--- config.mk ---
export PLATFORM = ihp-sg13g2
export DESIGN_NAME = sat_div_16bit
export DESIGN_NICKNAME = d
export VERILOG_FILES = /design/src/rtl/sat_div_16bit.sv
export SDC_FILE = /design/constraint.sdc
export NUM_CORES = 1
export LEC_CHECK = 0
export ABC_AREA = 1
export BUFFER_PORTS_ARGS = -buffer_cell sg13g2_buf_2
export CAP_MARGIN = 10
export CORE_MARGIN = 30
export CORE_UTILIZATION = 40
export CTS_CLUSTER_DIAMETER = 200
export CTS_CLUSTER_SIZE = 5
export DETAILED_ROUTE_END_ITERATION = 6
export GPL_ROUTABILITY_DRIVEN = 0
export PLACE_DENSITY_LB_ADDON = 0.3
export SYNTH_ARGS = -nofsm -noshare
export SYNTH_HDL_FRONTEND = slang
export SYNTH_SLANG_ARGS = --single-unit
--- constraint.sdc ---
create_clock -name clk -period 3 [get_ports clk]
set_clock_uncertainty 0.2 [all_clocks]
set_input_delay 0.45 -clock clk [delete_from_list [all_inputs] [get_ports clk]]
set_output_delay 0.45 -clock clk [all_outputs]
set_load 0.01 [all_outputs]
--- src/rtl/sat_div_16bit.sv ---
// sat_div_16bit: signed 16-bit restoring divider, 16 CALC cycles, saturating on overflow and divide-by-zero.
// Define DIV_REMAINDER_EN to add the signed REM output.
module sat_div_16bit (
    input  logic        clk,
    input  logic        rst,
    input  logic        start,
    input  logic [15:0] A,
    input  logic [15:0] B,
    output logic [15:0] QUOT,
`ifdef DIV_REMAINDER_EN
    output logic [15:0] REM,
`endif
    output logic        busy,
    output logic        done,
    output logic        dbz
);
    typedef enum logic [1:0] {IDLE, CALC, DONE} state_t;
    state_t      r_state, w_next;
    logic [3:0]  r_cnt;
    logic [15:0] r_dvd, r_rem;
    logic [16:0] r_bmag;
    logic        r_sq;
`ifdef DIV_REMAINDER_EN
    logic        r_sa;
`endif
    logic [15:0] w_amag, w_bmag, w_rem_n, w_quo_n, w_quot;
    logic [16:0] w_sh, w_diff;
    logic        w_ge, w_bz;
    assign w_amag  = A[15] ? -A : A;
    assign w_bmag  = B[15] ? -B : B;
    assign w_bz    = B == 16'd0;
    // 17-bit trial subtraction: bit 16 is the borrow, so 16'h8000 stays unsigned 32768
    assign w_sh    = {r_rem, r_dvd[15]};
    assign w_diff  = w_sh - r_bmag;
    assign w_ge    = ~w_diff[16];
    assign w_rem_n = w_ge ? w_diff[15:0] : w_sh[15:0];
    assign w_quo_n = {r_dvd[14:0], w_ge};
    assign w_quot  = r_sq ? -w_quo_n : (w_quo_n[15] ? 16'h7FFF : w_quo_n);
    assign busy    = r_state != IDLE;
    assign done    = r_state == DONE;
    always_comb begin
        w_next = r_state;
        case (r_state)
            IDLE:    w_next = start ? (w_bz ? DONE : CALC) : IDLE;
            CALC:    w_next = (r_cnt == 4'd15) ? DONE : CALC;
            default: w_next = IDLE;
        endcase
    end
    always_ff @(posedge clk or posedge rst) begin
        if (rst) r_state <= IDLE;
        else     r_state <= w_next;
    end
    always_ff @(posedge clk or posedge rst) begin
        if (rst) begin
            r_cnt  <= 4'd0;
            r_dvd  <= 16'd0;
            r_rem  <= 16'd0;
            r_bmag <= 17'd0;
            r_sq   <= 1'b0;
            QUOT   <= 16'd0;
            dbz    <= 1'b0;
`ifdef DIV_REMAINDER_EN
            r_sa   <= 1'b0;
            REM    <= 16'd0;
`endif
        end else if (r_state == IDLE && start) begin
            r_cnt  <= 4'd0;
            r_dvd  <= w_amag;
            r_rem  <= 16'd0;
            r_bmag <= {1'b0, w_bmag};
            r_sq   <= A[15] ^ B[15];
            dbz    <= w_bz;
`ifdef DIV_REMAINDER_EN
            r_sa   <= A[15];
`endif
            if (w_bz) begin
                QUOT <= A[15] ? 16'h8000 : 16'h7FFF;
`ifdef DIV_REMAINDER_EN
                REM  <= A;
`endif
            end
        end else if (r_state == CALC) begin
            r_cnt <= r_cnt + 4'd1;
            r_dvd <= w_quo_n;
            r_rem <= w_rem_n;
            if (r_cnt == 4'd15) begin
                QUOT <= w_quot;
`ifdef DIV_REMAINDER_EN
                REM  <= r_sa ? -w_rem_n : w_rem_n;
`endif
            end
        end
    end
endmodule

--- ihp-sg13g2_excerpts/config.mk ---
# From ihp-sg13g2/config.mk (excerpt)
# The design's config.mk overrides what is set with ?=.
export DONT_USE_CELLS += \
sg13g2_lgcp_1 \
sg13g2_sighold \
sg13g2_slgcp_1 \
sg13g2_dfrbp_2
export MIN_ROUTING_LAYER    ?= Metal2
export MAX_ROUTING_LAYER    ?= Metal5
--- ihp-sg13g2_excerpts/tech.lef ---
# From ihp-sg13g2/lef/sg13g2_tech.lef (excerpt)
LAYER Metal1
  TYPE ROUTING ;
  DIRECTION HORIZONTAL ;
  PITCH 0.42 ;
  WIDTH 0.16 ;
END Metal1
LAYER Metal2
  TYPE ROUTING ;
  DIRECTION VERTICAL ;
  PITCH 0.48 ;
  WIDTH 0.20 ;
END Metal2
LAYER Metal3
  TYPE ROUTING ;
  DIRECTION HORIZONTAL ;
  PITCH 0.42 ;
  WIDTH 0.20 ;
END Metal3
LAYER Metal4
  TYPE ROUTING ;
  DIRECTION VERTICAL ;
  PITCH 0.48 ;
  WIDTH 0.20 ;
END Metal4
LAYER Metal5
  TYPE ROUTING ;
  DIRECTION HORIZONTAL ;
  PITCH 0.42 ;
  WIDTH 0.20 ;
END Metal5
# From ihp-sg13g2/lef/sg13g2_stdcell.lef (excerpt)
SITE CoreSite
  CLASS CORE ;
  SIZE 0.48 BY 3.78 ;
END CoreSite
--- ihp-sg13g2_excerpts/setRC.tcl ---
# From ihp-sg13g2/setRC.tcl (excerpt)
# Resistance in kohm and capacitance in pF, per um of wire. Final timing uses extracted values instead.
set_layer_rc -layer Metal2 -resistance 2.53519E-03 -capacitance 1.69121E-04
set_layer_rc -layer Metal3 -resistance 1.54329E-03 -capacitance 1.82832E-04
set_layer_rc -layer Metal4 -resistance 6.31424E-04 -capacitance 1.66454E-04
set_layer_rc -layer Metal5 -resistance 6.84051E-04 -capacitance 8.57431E-05
set_wire_rc -signal -resistance 2.07259E-03 -capacitance 1.73072E-04
set_wire_rc -clock -resistance 2.48603E-03 -capacitance 1.44812E-04
--- ihp-sg13g2_excerpts/cells.lib ---
/* Excerpt of the cell library that the flow read, with its values unchanged. It holds, for a
   selection of cell families, the type with the most total area after synthesis of run 1. It also
   covers part of the worst setup path after synthesis of run 1. Delay tables are given for some
   arcs of that path, cut to the rows and columns near its slews and loads. Of an arc's conditions,
   only those that set its delay on the path are kept. The other tables are samples, cut to their
   first index points. Everything else is left out. */
/* ihp-sg13g2/lib/sg13g2_stdcell_typ_1p20V_25C.lib */
library (sg13g2_stdcell_typ_1p20V_25C) {
  delay_model : table_lookup;
  capacitive_load_unit (1,pf);
  leakage_power_unit : "1pW";
  time_unit : "1ns";
  voltage_unit : "1V";
  input_threshold_pct_fall : 50;
  input_threshold_pct_rise : 50;
  nom_temperature : 25;
  nom_voltage : 1.2;
  output_threshold_pct_fall : 50;
  output_threshold_pct_rise : 50;
  slew_lower_threshold_pct_fall : 20;
  slew_lower_threshold_pct_rise : 20;
  slew_upper_threshold_pct_fall : 80;
  slew_upper_threshold_pct_rise : 80;
  operating_conditions (sg13g2_stdcell_typ_1p20V_25C) {
    process : 1;
    temperature : 25;
    voltage : 1.2;
  }
  lu_table_template (TIMING_DELAY_7x7ds1) {
    variable_1 : input_net_transition;
    variable_2 : total_output_net_capacitance;
  }
  power_lut_template (passive_POWER_7x1ds1) {
    variable_1 : input_transition_time;
  }
  cell (sg13g2_dfrbpq_1) {
    area : 48.9888;
    cell_leakage_power : 510.516;
    pin (Q) {
      direction : "output";
      function : "IQ";
      timing () {
        related_pin : "CLK";
        timing_sense : non_unate;
        timing_type : rising_edge;
        cell_rise (TIMING_DELAY_7x7ds1) {
          index_1 ("0.0186, 0.0966");
          index_2 ("0.001, 0.0234, 0.039");
          values ( \
            "0.156312, 0.221556, 0.264872", \
            "0.193883, 0.259702, 0.303134" \
          );
        }
      }
    }
    pin (CLK) {
      direction : "input";
      capacitance : 0.00276968;
      internal_power () {
        rise_power (passive_POWER_7x1ds1) {
          index_1 ("0.0186, 0.0966");
          values ( \
            "0.0110468, 0.0106605" \
          );
        }
      }
    }
    pin (D) {
      direction : "input";
      capacitance : 0.00141962;
    }
    pin (RESET_B) {
      direction : "input";
      capacitance : 0.00508666;
    }
    ff (IQ,IQN) {
      clear : "RESET_B'";
      clocked_on : "CLK";
      next_state : "D";
    }
  }
  cell (sg13g2_nand2_1) {
    area : 7.2576;
    cell_leakage_power : 81.2456;
    pin (Y) {
      direction : "output";
      function : "!(A*B)";
      timing () {
        related_pin : "A";
        timing_sense : negative_unate;
        timing_type : combinational;
        cell_rise (TIMING_DELAY_7x7ds1) {
          index_1 ("0.0186, 0.0966");
          index_2 ("0.001, 0.0234, 0.039");
          values ( \
            "0.022718, 0.0868603, 0.130096", \
            "0.0437056, 0.129513, 0.174291" \
          );
        }
      }
    }
    pin (A) {
      direction : "input";
      capacitance : 0.00288593;
    }
    pin (B) {
      direction : "input";
      capacitance : 0.00297812;
    }
  }
  cell (sg13g2_nor2_1) {
    area : 7.2576;
    cell_leakage_power : 82.9235;
    pin (Y) {
      direction : "output";
      function : "!(A+B)";
    }
    pin (A) {
      direction : "input";
      capacitance : 0.00304068;
    }
    pin (B) {
      direction : "input";
      capacitance : 0.00291906;
    }
  }
  cell (sg13g2_nor2_2) {
    area : 10.8864;
    pin (Y) {
      direction : "output";
      function : "!(A+B)";
      timing () {
        related_pin : "B";
        timing_sense : negative_unate;
        timing_type : combinational;
        cell_rise (TIMING_DELAY_7x7ds1) {
          index_1 ("0.0966, 0.174");
          index_2 ("0.001, 0.0234");
          values ( \
            "0.0515849, 0.133242", \
            "0.062146, 0.161613" \
          );
        }
      }
    }
    pin (A) {
      direction : "input";
      capacitance : 0.00580332;
    }
    pin (B) {
      direction : "input";
      capacitance : 0.00560432;
    }
  }
  cell (sg13g2_nor3_2) {
    area : 16.3296;
    pin (Y) {
      direction : "output";
      function : "!(A+B+C)";
      timing () {
        related_pin : "C";
        timing_sense : negative_unate;
        timing_type : combinational;
        cell_rise (TIMING_DELAY_7x7ds1) {
          index_1 ("0.0966, 0.174");
          index_2 ("0.001, 0.0468");
          values ( \
            "0.0695274, 0.282839", \
            "0.0837911, 0.313448" \
          );
        }
      }
    }
    pin (A) {
      direction : "input";
      capacitance : 0.00575969;
    }
    pin (B) {
      direction : "input";
      capacitance : 0.0057518;
    }
    pin (C) {
      direction : "input";
      capacitance : 0.00557185;
    }
  }
  cell (sg13g2_o21ai_1) {
    area : 9.072;
    cell_leakage_power : 126.64;
    pin (Y) {
      direction : "output";
      function : "!((A1+A2)*B1)";
    }
    pin (A1) {
      direction : "input";
      capacitance : 0.00337155;
    }
    pin (A2) {
      direction : "input";
      capacitance : 0.0033406;
    }
    pin (B1) {
      direction : "input";
      capacitance : 0.00320963;
    }
  }
  cell (sg13g2_xnor2_1) {
    area : 14.5152;
    pin (Y) {
      direction : "output";
      function : "!(A^B)";
      timing () {
        related_pin : "A";
        timing_sense : positive_unate;
        timing_type : combinational;
        when : "B";
        cell_rise (TIMING_DELAY_7x7ds1) {
          index_1 ("0.0186, 0.0966");
          index_2 ("0.001, 0.0234");
          values ( \
            "0.0729248, 0.140903", \
            "0.10391, 0.172873" \
          );
        }
      }
    }
    pin (A) {
      direction : "input";
      capacitance : 0.00562179;
    }
    pin (B) {
      direction : "input";
      capacitance : 0.00508831;
    }
  }
}
# Cells and area after synthesis of run 1, for the excerpt's cell types
# synth_cells_by_type
cell_type	n	area_um2
dfrbpq_1	72	3527.2
o21ai_1	74	671.3
nand2_1	77	558.8
nor2_1	64	464.5
xnor2_1	14	203.2
nor2_2	3	32.7
nor3_2	2	32.7
types not in the excerpt (21)	308	2738.2
total	614	8228.6

# Slew, load and delay along the worst setup path after synthesis of run 1
# OpenSTA, ideal clock, no wires.
# synth_launch
kind	reg2reg
launch_clock_arrival_ns	0.0000
# synth_path_arcs
cell_type	arc	edge_in_out	in_slew_ns	output_load_pF	cell_delay_ns
dfrbpq_1	CLK -> Q	rise -> rise	0.0000	0.0149	0.1876
xnor2_1	A -> Y	rise -> rise	0.0704	0.0050	0.1057
nor2b_2	B_N -> Y	rise -> rise	0.0753	0.0081	0.1271
nor2b_2	A -> Y	rise -> fall	0.0567	0.0106	0.0439
nand2_2	A -> Y	fall -> rise	0.0344	0.0058	0.0317
nand3_1	A -> Y	rise -> fall	0.0334	0.0111	0.1110
nand2_2	A -> Y	fall -> rise	0.1152	0.0059	0.0514
nand3_1	A -> Y	rise -> fall	0.0406	0.0077	0.0931
nand2_2	A -> Y	fall -> rise	0.0930	0.0059	0.0477
nand3_1	A -> Y	rise -> fall	0.0370	0.0077	0.0917
nand2_2	A -> Y	fall -> rise	0.0930	0.0058	0.0476
nand3_1	A -> Y	rise -> fall	0.0369	0.0055	0.0778
(+5 left out)	--	--	--	--	--
nand3_1	B -> Y	rise -> fall	0.0526	0.0111	0.1273
nor3_2	C -> Y	fall -> rise	0.1161	0.0147	0.1382
nand4_1	A -> Y	rise -> fall	0.1385	0.0113	0.1822
nor3_2	C -> Y	fall -> rise	0.1703	0.0152	0.1543
nand4_1	A -> Y	rise -> fall	0.1488	0.0111	0.1841
nor2_2	B -> Y	fall -> rise	0.1702	0.0146	0.1213
nand2_2	A -> Y	rise -> fall	0.1017	0.0057	0.0620
nand2_1	A -> Y	fall -> rise	0.0444	0.0057	0.0446
nand2_2	A -> Y	rise -> fall	0.0381	0.0028	0.0372
nand3_1	A -> Y	fall -> rise	0.0300	0.0029	0.0348
nand2_1	A -> Y	rise -> fall	0.0354	0.0055	0.0547
nand2_2	A -> Y	fall -> rise	0.0462	0.0014	0.0277
# synth_capture
t_arrival_ns	2.4112
required_time_ns	2.6834
path_slack_ns	0.2721

==> key figures, run 1 <==
STA
  – Setup violators final: 0
  – Setup tns final: 0 ps
  – Final Cycle Share: 0.961
  – Hold Violations, Final: 0
  – F_max: 347 MHz
  – Max Slew Vio Count: 0
  – Unrepaired setup endpoints after global routing: true
  – Worst slew pin tran: 329 ps
  – Slew headroom: 0.869
  – PnR worst setup slack: 118 ps
  – Post-layout min period: 2880 ps
  – Pins over their fanout limit: 1
  – Hold Slack: 85.8 ps

CTS
  – Skew-Pair Late Insertion Delay: 290 ps
  – Num CTS Buffers: 17
  – CTS sink cnt: 72
  – CTS tree: built
  – Clock tree buffer depth: 2
  – CTS clk-pin slew, worst paths: 30 ps
  – Root Buffer: buf_8
  – H-tree depth: 4
  – Hold buffers post-CTS: 0

Die
  – Die X: 203 µm
  – Core Box Area: 20,000 µm²
  – Die ar.: 41,400 µm²
  – Row count: 37
  – Initial core utilization: 0.411
  – I/O pin cnt: 54
  – Num tapcells: 0
  – Die H: 203 µm

Worst setup path
  – Critical Path Most Common Cell: nand2_2
  – Delay of the slowest critical-path stage: 220 ps
  – CP Max Fanout: 4
  – Worst Setup Start Kind: flop
  – Critical path type: reg2reg
  – Crit path DAT: 2850 ps
  – Required time at the worst-slack endpoint: 2970 ps
  – Worst setup EP type: flop
  – Slowest-stage cell, CP: dfrbpq_1

Synth
  – Synthesized area per cell: 13.4 µm²
  – Mux cell area share after synthesis: 0.00220
  – Syn Inst Count: 614
  – Simple-Gate Fraction of Synth Area: 0.246
  – Post-synthesis xor/xnor area fraction: 0.0459
  – Compound-Gate Fraction of Synth Area: 0.194
  – Synthesized flop and latch total: 72
  – Netlist cell types: 28
  – Synth warn: 1
  – Syn nets: 649
  – Main combinational cell family by area after synthesis: simple AND/OR/NAND/NOR gates
  – Synthesized area: 8230 µm²
  – Seq/Total Area, Yosys: 0.429

Outcome
  – Status: finished, violations left
  – Violated checks: max-fanout violations

Power
  – P_leak: 0.696 µW
  – PwrDens: 554 nW/µm²
  – Pint: 3640 µW
  – Clock power frac: 0.209
  – Reg power frac: 0.410
  – Gate power share: 0.381
  – Peak supply drop: 7.40 mV
  – Switching power: 1790 µW
  – Switching share of power: 0.330
  – Power Total: 5430 µW

Route
  – Initial DRC count: 174
  – Residual DRC: 0
  – Drt first pass iters: 4
  – DR vias: 4,386
  – Wire per inst: 22.9 µm
  – DR vias/cell: 5.96
  – Routed Antenna Nets: 0
  – Routed WL: 16,900 µm

Layout
  – Most common cell after layout, fill and taps aside: inv_1
  – Ratio of cells with drive above 1 in the final layout: 0.143
  – N_diodes: 0
  – Area delta synth->final: 19.2%
  – Most frequent cells in the layout: inv_1 (89), o21ai_1 (74), nand2_1 (72)
  – Layout net count: 765
  – Fin cells: 736

Placement
  – HPWL after DPL: 13,300 µm
  – Placement Setup Slack: -23.2 ps
  – IO Port Bufs: 53
  – DP Cell Count: 693

GRT
  – Antenna violations before repair: 0
  – Largest net degree at the start of global routing: 17
  – Number of global-route vias before repair: 4,278
  – First-pass GRT wire length: 26,300 µm
  – Total grt overflow: 0
  – Gr usage total: 0.0542

Worst hold path
  – HP Class: reg2reg

Flow run
  – # Max-Cap Violations: 0
## power groups by stage
stage          Combinational [µW]  Sequential [µW]  Clock (µW)
2_1_floorplan                1490             2190           0
3_3_place_gp                 1940             2230           0
3_5_place_dp                 1990             2240           0
4_1_cts                      2000             2230        1160
5_1_grt                      2330             2280        1200
6_report                     2070             2230        1140
## area by class of cell
class / instances / area [µm²]
timing repair buffer: 121 / 983
multi-input combinational: 434 / 4040
clock inverter: 8 / 43.5
sequential: 72 / 3530
inverter: 84 / 466
fill: 1183 / 10200
clock buffer: 17 / 749
## synth_stat cells (all sizes together)
cell | instances | area, µm²
o21ai | 74 | 671
nand2b | 10 | 90.7
inv | 84 | 461
nor2b | 11 | 107
nand3 | 32 | 290
xnor2 | 14 | 203
and2 | 5 | 45.4
nand2 | 88 | 679
nor2 | 67 | 497
mux2 | 1 | 18.1
a22oi | 40 | 434
nor3 | 17 | 169
a221oi | 1 | 14.5
dfrbpq | 72 | 3530
a21o | 3 | 38.1
nand3b | 9 | 114
xor2 | 12 | 174
and3 | 1 | 12.7
buf | 24 | 223
a21oi | 47 | 437
nand4 | 2 | 21.8
## flip-flops by register name, indices dropped and copies added (netlist names)
signal and count:
QUOT 16, r_bmag 16, r_dvd 16, r_rem 16, r_cnt 4, r_state 2, dbz 1, r_sq 1
## layer usage
metal / wire length (µm) / part of all wire / up-vias / global-route usage
Metal4: 471 / 0.028 / 2 / 0.000842
Metal3: 7860 / 0.47 / 106 / 0.0917
Metal5: 25 / 0.0015 / - / 0
Metal2: 8500 / 0.50 / 1941 / 0.128
Metal1: - / - / 2337 / -
## critical path, delay by kind of cell, from the launching register on
family                 cells  cell delay (ps)
AOI/OAI and AO/OA          1              100
buffers and inverters      2              180
DFF                        1              220
and+or+nand+nor           29             2060
## path summary, 6_finish.rpt
check,startpoint,endpoint,slack (ps),cells after the start
min,r_cnt[3],r_cnt[3],90,2
max in group asynchronous,rst,QUOT[14],1570,5
max,r_bmag[0],QUOT[14],120,32
max reg2reg,r_bmag[0],QUOT[14],120,32
min reg2reg,r_cnt[3],r_cnt[3],90,2
min in group asynchronous,rst,r_rem[14],300,2
## kinds of logic (layout without fill, tap and decap cells)
logic type      after synthesis  after routing
flops                        72             72
xor+xnor                     26             26
buf+inv                     108            230
compound gates              165            165
mux                           1              1
simple gates                242            242
## timing repair
item / 4_1_cts / 5_1_grt
pin swaps: 2 / 12
setup endpoints to repair: 3 / 8
resized for setup: 0 / 10
gates cloned: 0 / 0
setup buffers: 2 / 16
## through the flow
stage	instance area (µm²)	util
after floorplan	8230	-
after global placement	8860	0.443
after detailed placement	8860	0.443
after CTS	9670	0.483
after global routing	9810	0.490
final	9810	0.490
Power figures use the tool's default switching activity.
==> run 2, diff against run 1 <==
MAX_ROUTING_LAYER = Metal4   (was default)
==> key figures, run 2 (synthesized netlist as in run 1, its figures left out) <==
Power
  – Power Total: 5430 µW
  – Gate power share: 0.381
  – P_leak: 0.696 µW
  – Reg power frac: 0.410
  – Peak supply drop: 7.40 mV
  – Switching power: 1800 µW
  – PwrDens: 554 nW/µm²
  – Switching share of power: 0.330
  – Pint: 3640 µW
  – Clock power frac: 0.209

CTS
  – Hold buffers post-CTS: 0
  – CTS tree: built
  – H-tree depth: 4
  – Clock tree buffer depth: 2
  – CTS clk-pin slew, worst paths: 30 ps
  – CTS sink cnt: 72
  – Root Buffer: buf_8
  – Num CTS Buffers: 17
  – Skew-Pair Late Insertion Delay: 290 ps

Route
  – Routed Antenna Nets: 0
  – DR vias: 4,380
  – Wire per inst: 23.0 µm
  – Initial DRC count: 162
  – Drt first pass iters: 4
  – Residual DRC: 0
  – DR vias/cell: 5.96
  – Routed WL: 16,900 µm

STA
  – Post-layout min period: 2870 ps
  – Worst slew pin tran: 328 ps
  – F_max: 349 MHz
  – PnR worst setup slack: 133 ps
  – Setup violators final: 0
  – Unrepaired setup endpoints after global routing: true
  – Pins over their fanout limit: 1
  – Final Cycle Share: 0.956
  – Hold Violations, Final: 0
  – Max Slew Vio Count: 0
  – Slew headroom: 0.869

GRT
  – Largest net degree at the start of global routing: 17
  – Gr usage total: 0.0751
  – Antenna violations before repair: 0
  – First-pass GRT wire length: 26,300 µm
  – Total grt overflow: 0
  – Number of global-route vias before repair: 4,284

Die
  – Die H: 203 µm
  – I/O pin cnt: 54
  – Die ar.: 41,400 µm²
  – Row count: 37
  – Initial core utilization: 0.411
  – Core Box Area: 20,000 µm²
  – Die X: 203 µm
  – Num tapcells: 0

Worst setup path
  – Required time at the worst-slack endpoint: 2970 ps
  – CP Max Fanout: 4
  – CP bufs+invs: 2
  – Cell family with most CP delay: simple AND/OR/NAND/NOR gates
  – Crit path DAT: 2840 ps
  – Slowest-stage cell, CP: dfrbpq_2
  – Worst Setup Start Kind: flop
  – Critical path type: reg2reg
  – Critical Path Most Common Cell: nand2_2
  – Worst setup EP type: flop
  – Delay of the slowest critical-path stage: 200 ps

Flow run
  – # Max-Cap Violations: 0

Layout
  – Layout net count: 764
  – Ratio of cells with drive above 1 in the final layout: 0.143
  – N_diodes: 0
  – Most frequent cells in the layout: inv_1 (89), o21ai_1 (74), nand2_1 (72)
  – Most common cell after layout, fill and taps aside: inv_1
  – Post-layout util: 0.490
  – Area delta synth->final: 19.1%

Placement
  – HPWL after DPL: 13,300 µm
  – IO Port Bufs: 53
  – Placement Setup Slack: -23.2 ps

Outcome
  – Violated checks: max-fanout violations
  – Status: finished, violations left

Worst hold path
  – HP Class: reg2reg
run 2: cell count changes in the layout (fill, tap and decap cells not counted), sizes merged:
cell / previous run / this run
buf: 138 / 137
run 2: per-layer routing:
metal / track usage / routed length [µm] / vias to the layer above
Metal4: 0.00116 / 525 / 0
Metal1: - / - / 2337
Metal5: - / 0 / -
Metal2: 0.128 / 8530 / 1941
Metal3: 0.0917 / 7870 / 102
run 2: worst reg2reg max path, delay by kind of cell, from the launching register on:
kind	cells	stage delay, ps
simple gates	28	2120
flops	1	200
buf+inv	2	140
compound gates	1	50
run 2: cell type report:
class	instances	area [µm²]
fill	1184	10200
clock inverter	8	43.5
inverter	84	466
multi-input combinational	434	4040
timing repair buffer	120	976
sequential	72	3530
clock buffer	17	749
run 2: metrics by stage:
step | instances | setup TNS, ps | hold WS [ps] | area [µm²]
2_1_floorplan | 614 | 0 | 61.8 | 8230
3_3_place_gp | 693 | 0 | 71.8 | 8860
3_5_place_dp | 693 | -45.1 | 73.6 | 8860
4_1_cts | 720 | 0 | 81.3 | 9670
5_1_grt | 735 | -692 | 97.3 | 9800
6_report | 735 | 0 | 85.9 | 9800
run 2: path summary, 6_finish.rpt:
check / slack (ps) / depth (start not counted) / end / start
max reg2reg: 130 / 31 / QUOT[14] / r_rem[0]
min reg2reg: 90 / 2 / r_cnt[3] / r_cnt[3]
min in group asynchronous: 310 / 2 / r_rem[14] / rst
max: 130 / 31 / QUOT[14] / r_rem[0]
min: 90 / 2 / r_cnt[3] / r_cnt[3]
max in group asynchronous: 1560 / 5 / QUOT[14] / rst
run 2: power groups by stage:
stage / combinational [µW] / clock, µW / sequential (µW)
2_1_floorplan: 1490 / 0 / 2190
3_3_place_gp: 1940 / 0 / 2230
3_5_place_dp: 1990 / 0 / 2240
4_1_cts: 2000 / 1160 / 2230
5_1_grt: 2330 / 1200 / 2280
6_report: 2070 / 1140 / 2230
run 2: timing repair:
item / in CTS / in global routing
pin swaps: 2 / 13
gates resized for setup: 0 / 10
endpoints found under the setup margin: 3 / 8
setup buffers: 2 / 15
==> run 3, diff against run 2 <==
ABC_AREA = 0   (was 1)
CORE_ASPECT_RATIO = 1.4   (was default)
SKIP_LAST_GASP = 1   (was default)
==> key figures, run 3 <==
Outcome
  – Status: finished, violations left
  – Violated checks: max-fanout violations

Route
  – DR vias/cell: 6.77
  – Routed Antenna Nets: 0
  – Residual DRC: 0
  – Wire per inst: 27.6 µm
  – Drt first pass iters: 5
  – Initial DRC count: 387
  – DR vias: 5,082
  – Routed WL: 20,700 µm

Layout
  – Post-layout util: 0.450
  – N_diodes: 0
  – Most common cell after layout, fill and taps aside: o21ai_1
  – Area delta synth->final: 11.7%
  – Layout net count: 780
  – Final Cell Area: 10,600 µm²
  – Ratio of cells with drive above 1 in the final layout: 0.116
  – Most frequent cells in the layout: o21ai_1 (84), dfrbpq_1 (72), nand2_1 (63)

Synth
  – Top FF cell, synth: dfrbpq_1
  – Synthesized area: 9510 µm²
  – Syn nets: 713
  – Area leader, netlist: dfrbpq_1
  – Seq/Total Area, Yosys: 0.371
  – Top post-synthesis cells by area: dfrbpq_1 (37%), o21ai_1 (8.0%), xnor2_1 (5.6%)
  – Count leader, synth: o21ai_1
  – Main combinational cell family by area after synthesis: simple AND/OR/NAND/NOR gates
  – Synthesized area per cell: 14.0 µm²
  – Post-synthesis xor/xnor area fraction: 0.0855
  – Synthesized flop and latch total: 72
  – Synth cell count leaders: o21ai_1 (84), dfrbpq_1 (72), nand2_1 (63)
  – Compound-Gate Fraction of Synth Area: 0.190
  – Syn Inst Count: 678
  – Synth warn: 1
  – Netlist cell types: 34
  – Mux cell area share after synthesis: 0.0210
  – Simple-Gate Fraction of Synth Area: 0.254
  – Synth top area share: 0.371

STA
  – Setup tns final: 0 ps
  – Max Slew Vio Count: 0
  – Worst slew pin tran: 377 ps
  – Hold Slack: 86.9 ps
  – Pins over their fanout limit: 1
  – Setup violators final: 0
  – Post-layout min period: 2560 ps
  – F_max: 390 MHz
  – Unrepaired setup endpoints after global routing: false
  – Slew headroom: 0.849
  – Hold Violations, Final: 0
  – Final Cycle Share: 0.854

Power
  – PwrDens: 545 nW/µm²
  – Peak supply drop: 9.93 mV
  – Power Total: 5800 µW
  – P_leak: 0.865 µW

Worst hold path
  – HP Class: reg2reg

Placement
  – HPWL after DPL: 16,300 µm
  – Area after DPL: 9830 µm²
  – IO Port Bufs: 53

CTS
  – H-tree depth: 4
  – Root Buffer: buf_8
  – CTS sink cnt: 72
  – CTS resizes: 0
  – Clock tree buffer depth: 2
  – Hold buffers post-CTS: 0
  – CTS clk-pin slew, worst paths: 30 ps
  – Num CTS Buffers: 17
  – Post-CTS Setup Bufs: 0
  – Skew-Pair Late Insertion Delay: 300 ps
  – CTS tree: built

Worst setup path
  – Required time at the worst-slack endpoint: 2970 ps
  – Critical path type: reg2reg
  – Worst Setup Start Kind: flop
  – Worst setup EP type: flop
  – Crit path DAT: 2540 ps
  – CP Max Fanout: 8

GRT
  – Antenna violations before repair: 0
  – Total grt overflow: 0
  – Number of global-route vias before repair: 4,786
  – Largest net degree at the start of global routing: 17
  – Gr usage total: 0.0843
  – First-pass GRT wire length: 32,000 µm

Die
  – Die X: 190 µm
  – I/O pin cnt: 54
  – Initial core utilization: 0.403
  – Row count: 48
  – Num tapcells: 0
  – Core Box Area: 23,600 µm²
  – Die ar.: 46,200 µm²
  – Die H: 242 µm

Flow run
  – # Max-Cap Violations: 0
## run 3: final cells by class
cell class              count  area (µm²)
clock buffers              17         749
clock inverters             8        43.5
inverters                  33         194
repair buffers            106         871
fillers                  1458       13000
multi-input cells         515        5240
flip-flops and latches     72        3530
## run 3: stage by stage
step,worst slack (ps),instances
global route,211,751
finish,438,751
global placement,359,726
CTS,427,751
detailed placement,302,726
floorplan,853,678
## run 3: metal layers
metal,global-route usage,wire [µm],vias to the layer above
Metal1,-,-,2537
Metal2,0.174,11600,2343
Metal3,0.0787,7760,202
Metal4,0.00223,1340,0
Metal5,-,0,-
## run 3: logic make-up after synthesis
| group | count (synthesis) |
|---|---|
| AO/OA/AOI/OAI | 180 |
| XOR/XNOR | 56 |
| buffers and inverters | 91 |
| flip-flops | 72 |
| multiplexers | 11 |
| AND/OR/NAND/NOR | 268 |
## run 3: worst paths after layout
check,start,endpoint,slack (ps),depth (start not counted)
worst min-delay path,QUOT[9],QUOT[9],90,2
min in group asynchronous,rst,r_dvd[7],230,2
worst max-delay path,r_rem[5],r_rem[12],440,12
worst min register to register,QUOT[9],QUOT[9],90,2
worst max register to register,r_rem[5],r_rem[12],440,12
max in group asynchronous,rst,QUOT[9],1640,5
## run 3: report_power, final
part           switching [µW]  internal [µW]
logic                    1310           1020
registers                 360           1950
clock network             340            805
total                    2010           3780
## run 3: critical path, cell delays in order, from the launching register on
cell and delay (ps):
dfrbpq_1 270, xor2_1 130, nor4_2 290, nand2_1 110, a221oi_1 170, nor4_2 120, a221oi_1 270, and2_1 210
buf_1 260, buf_1 140, nand3b_1 80, mux2_1 130, nand3b_1 50
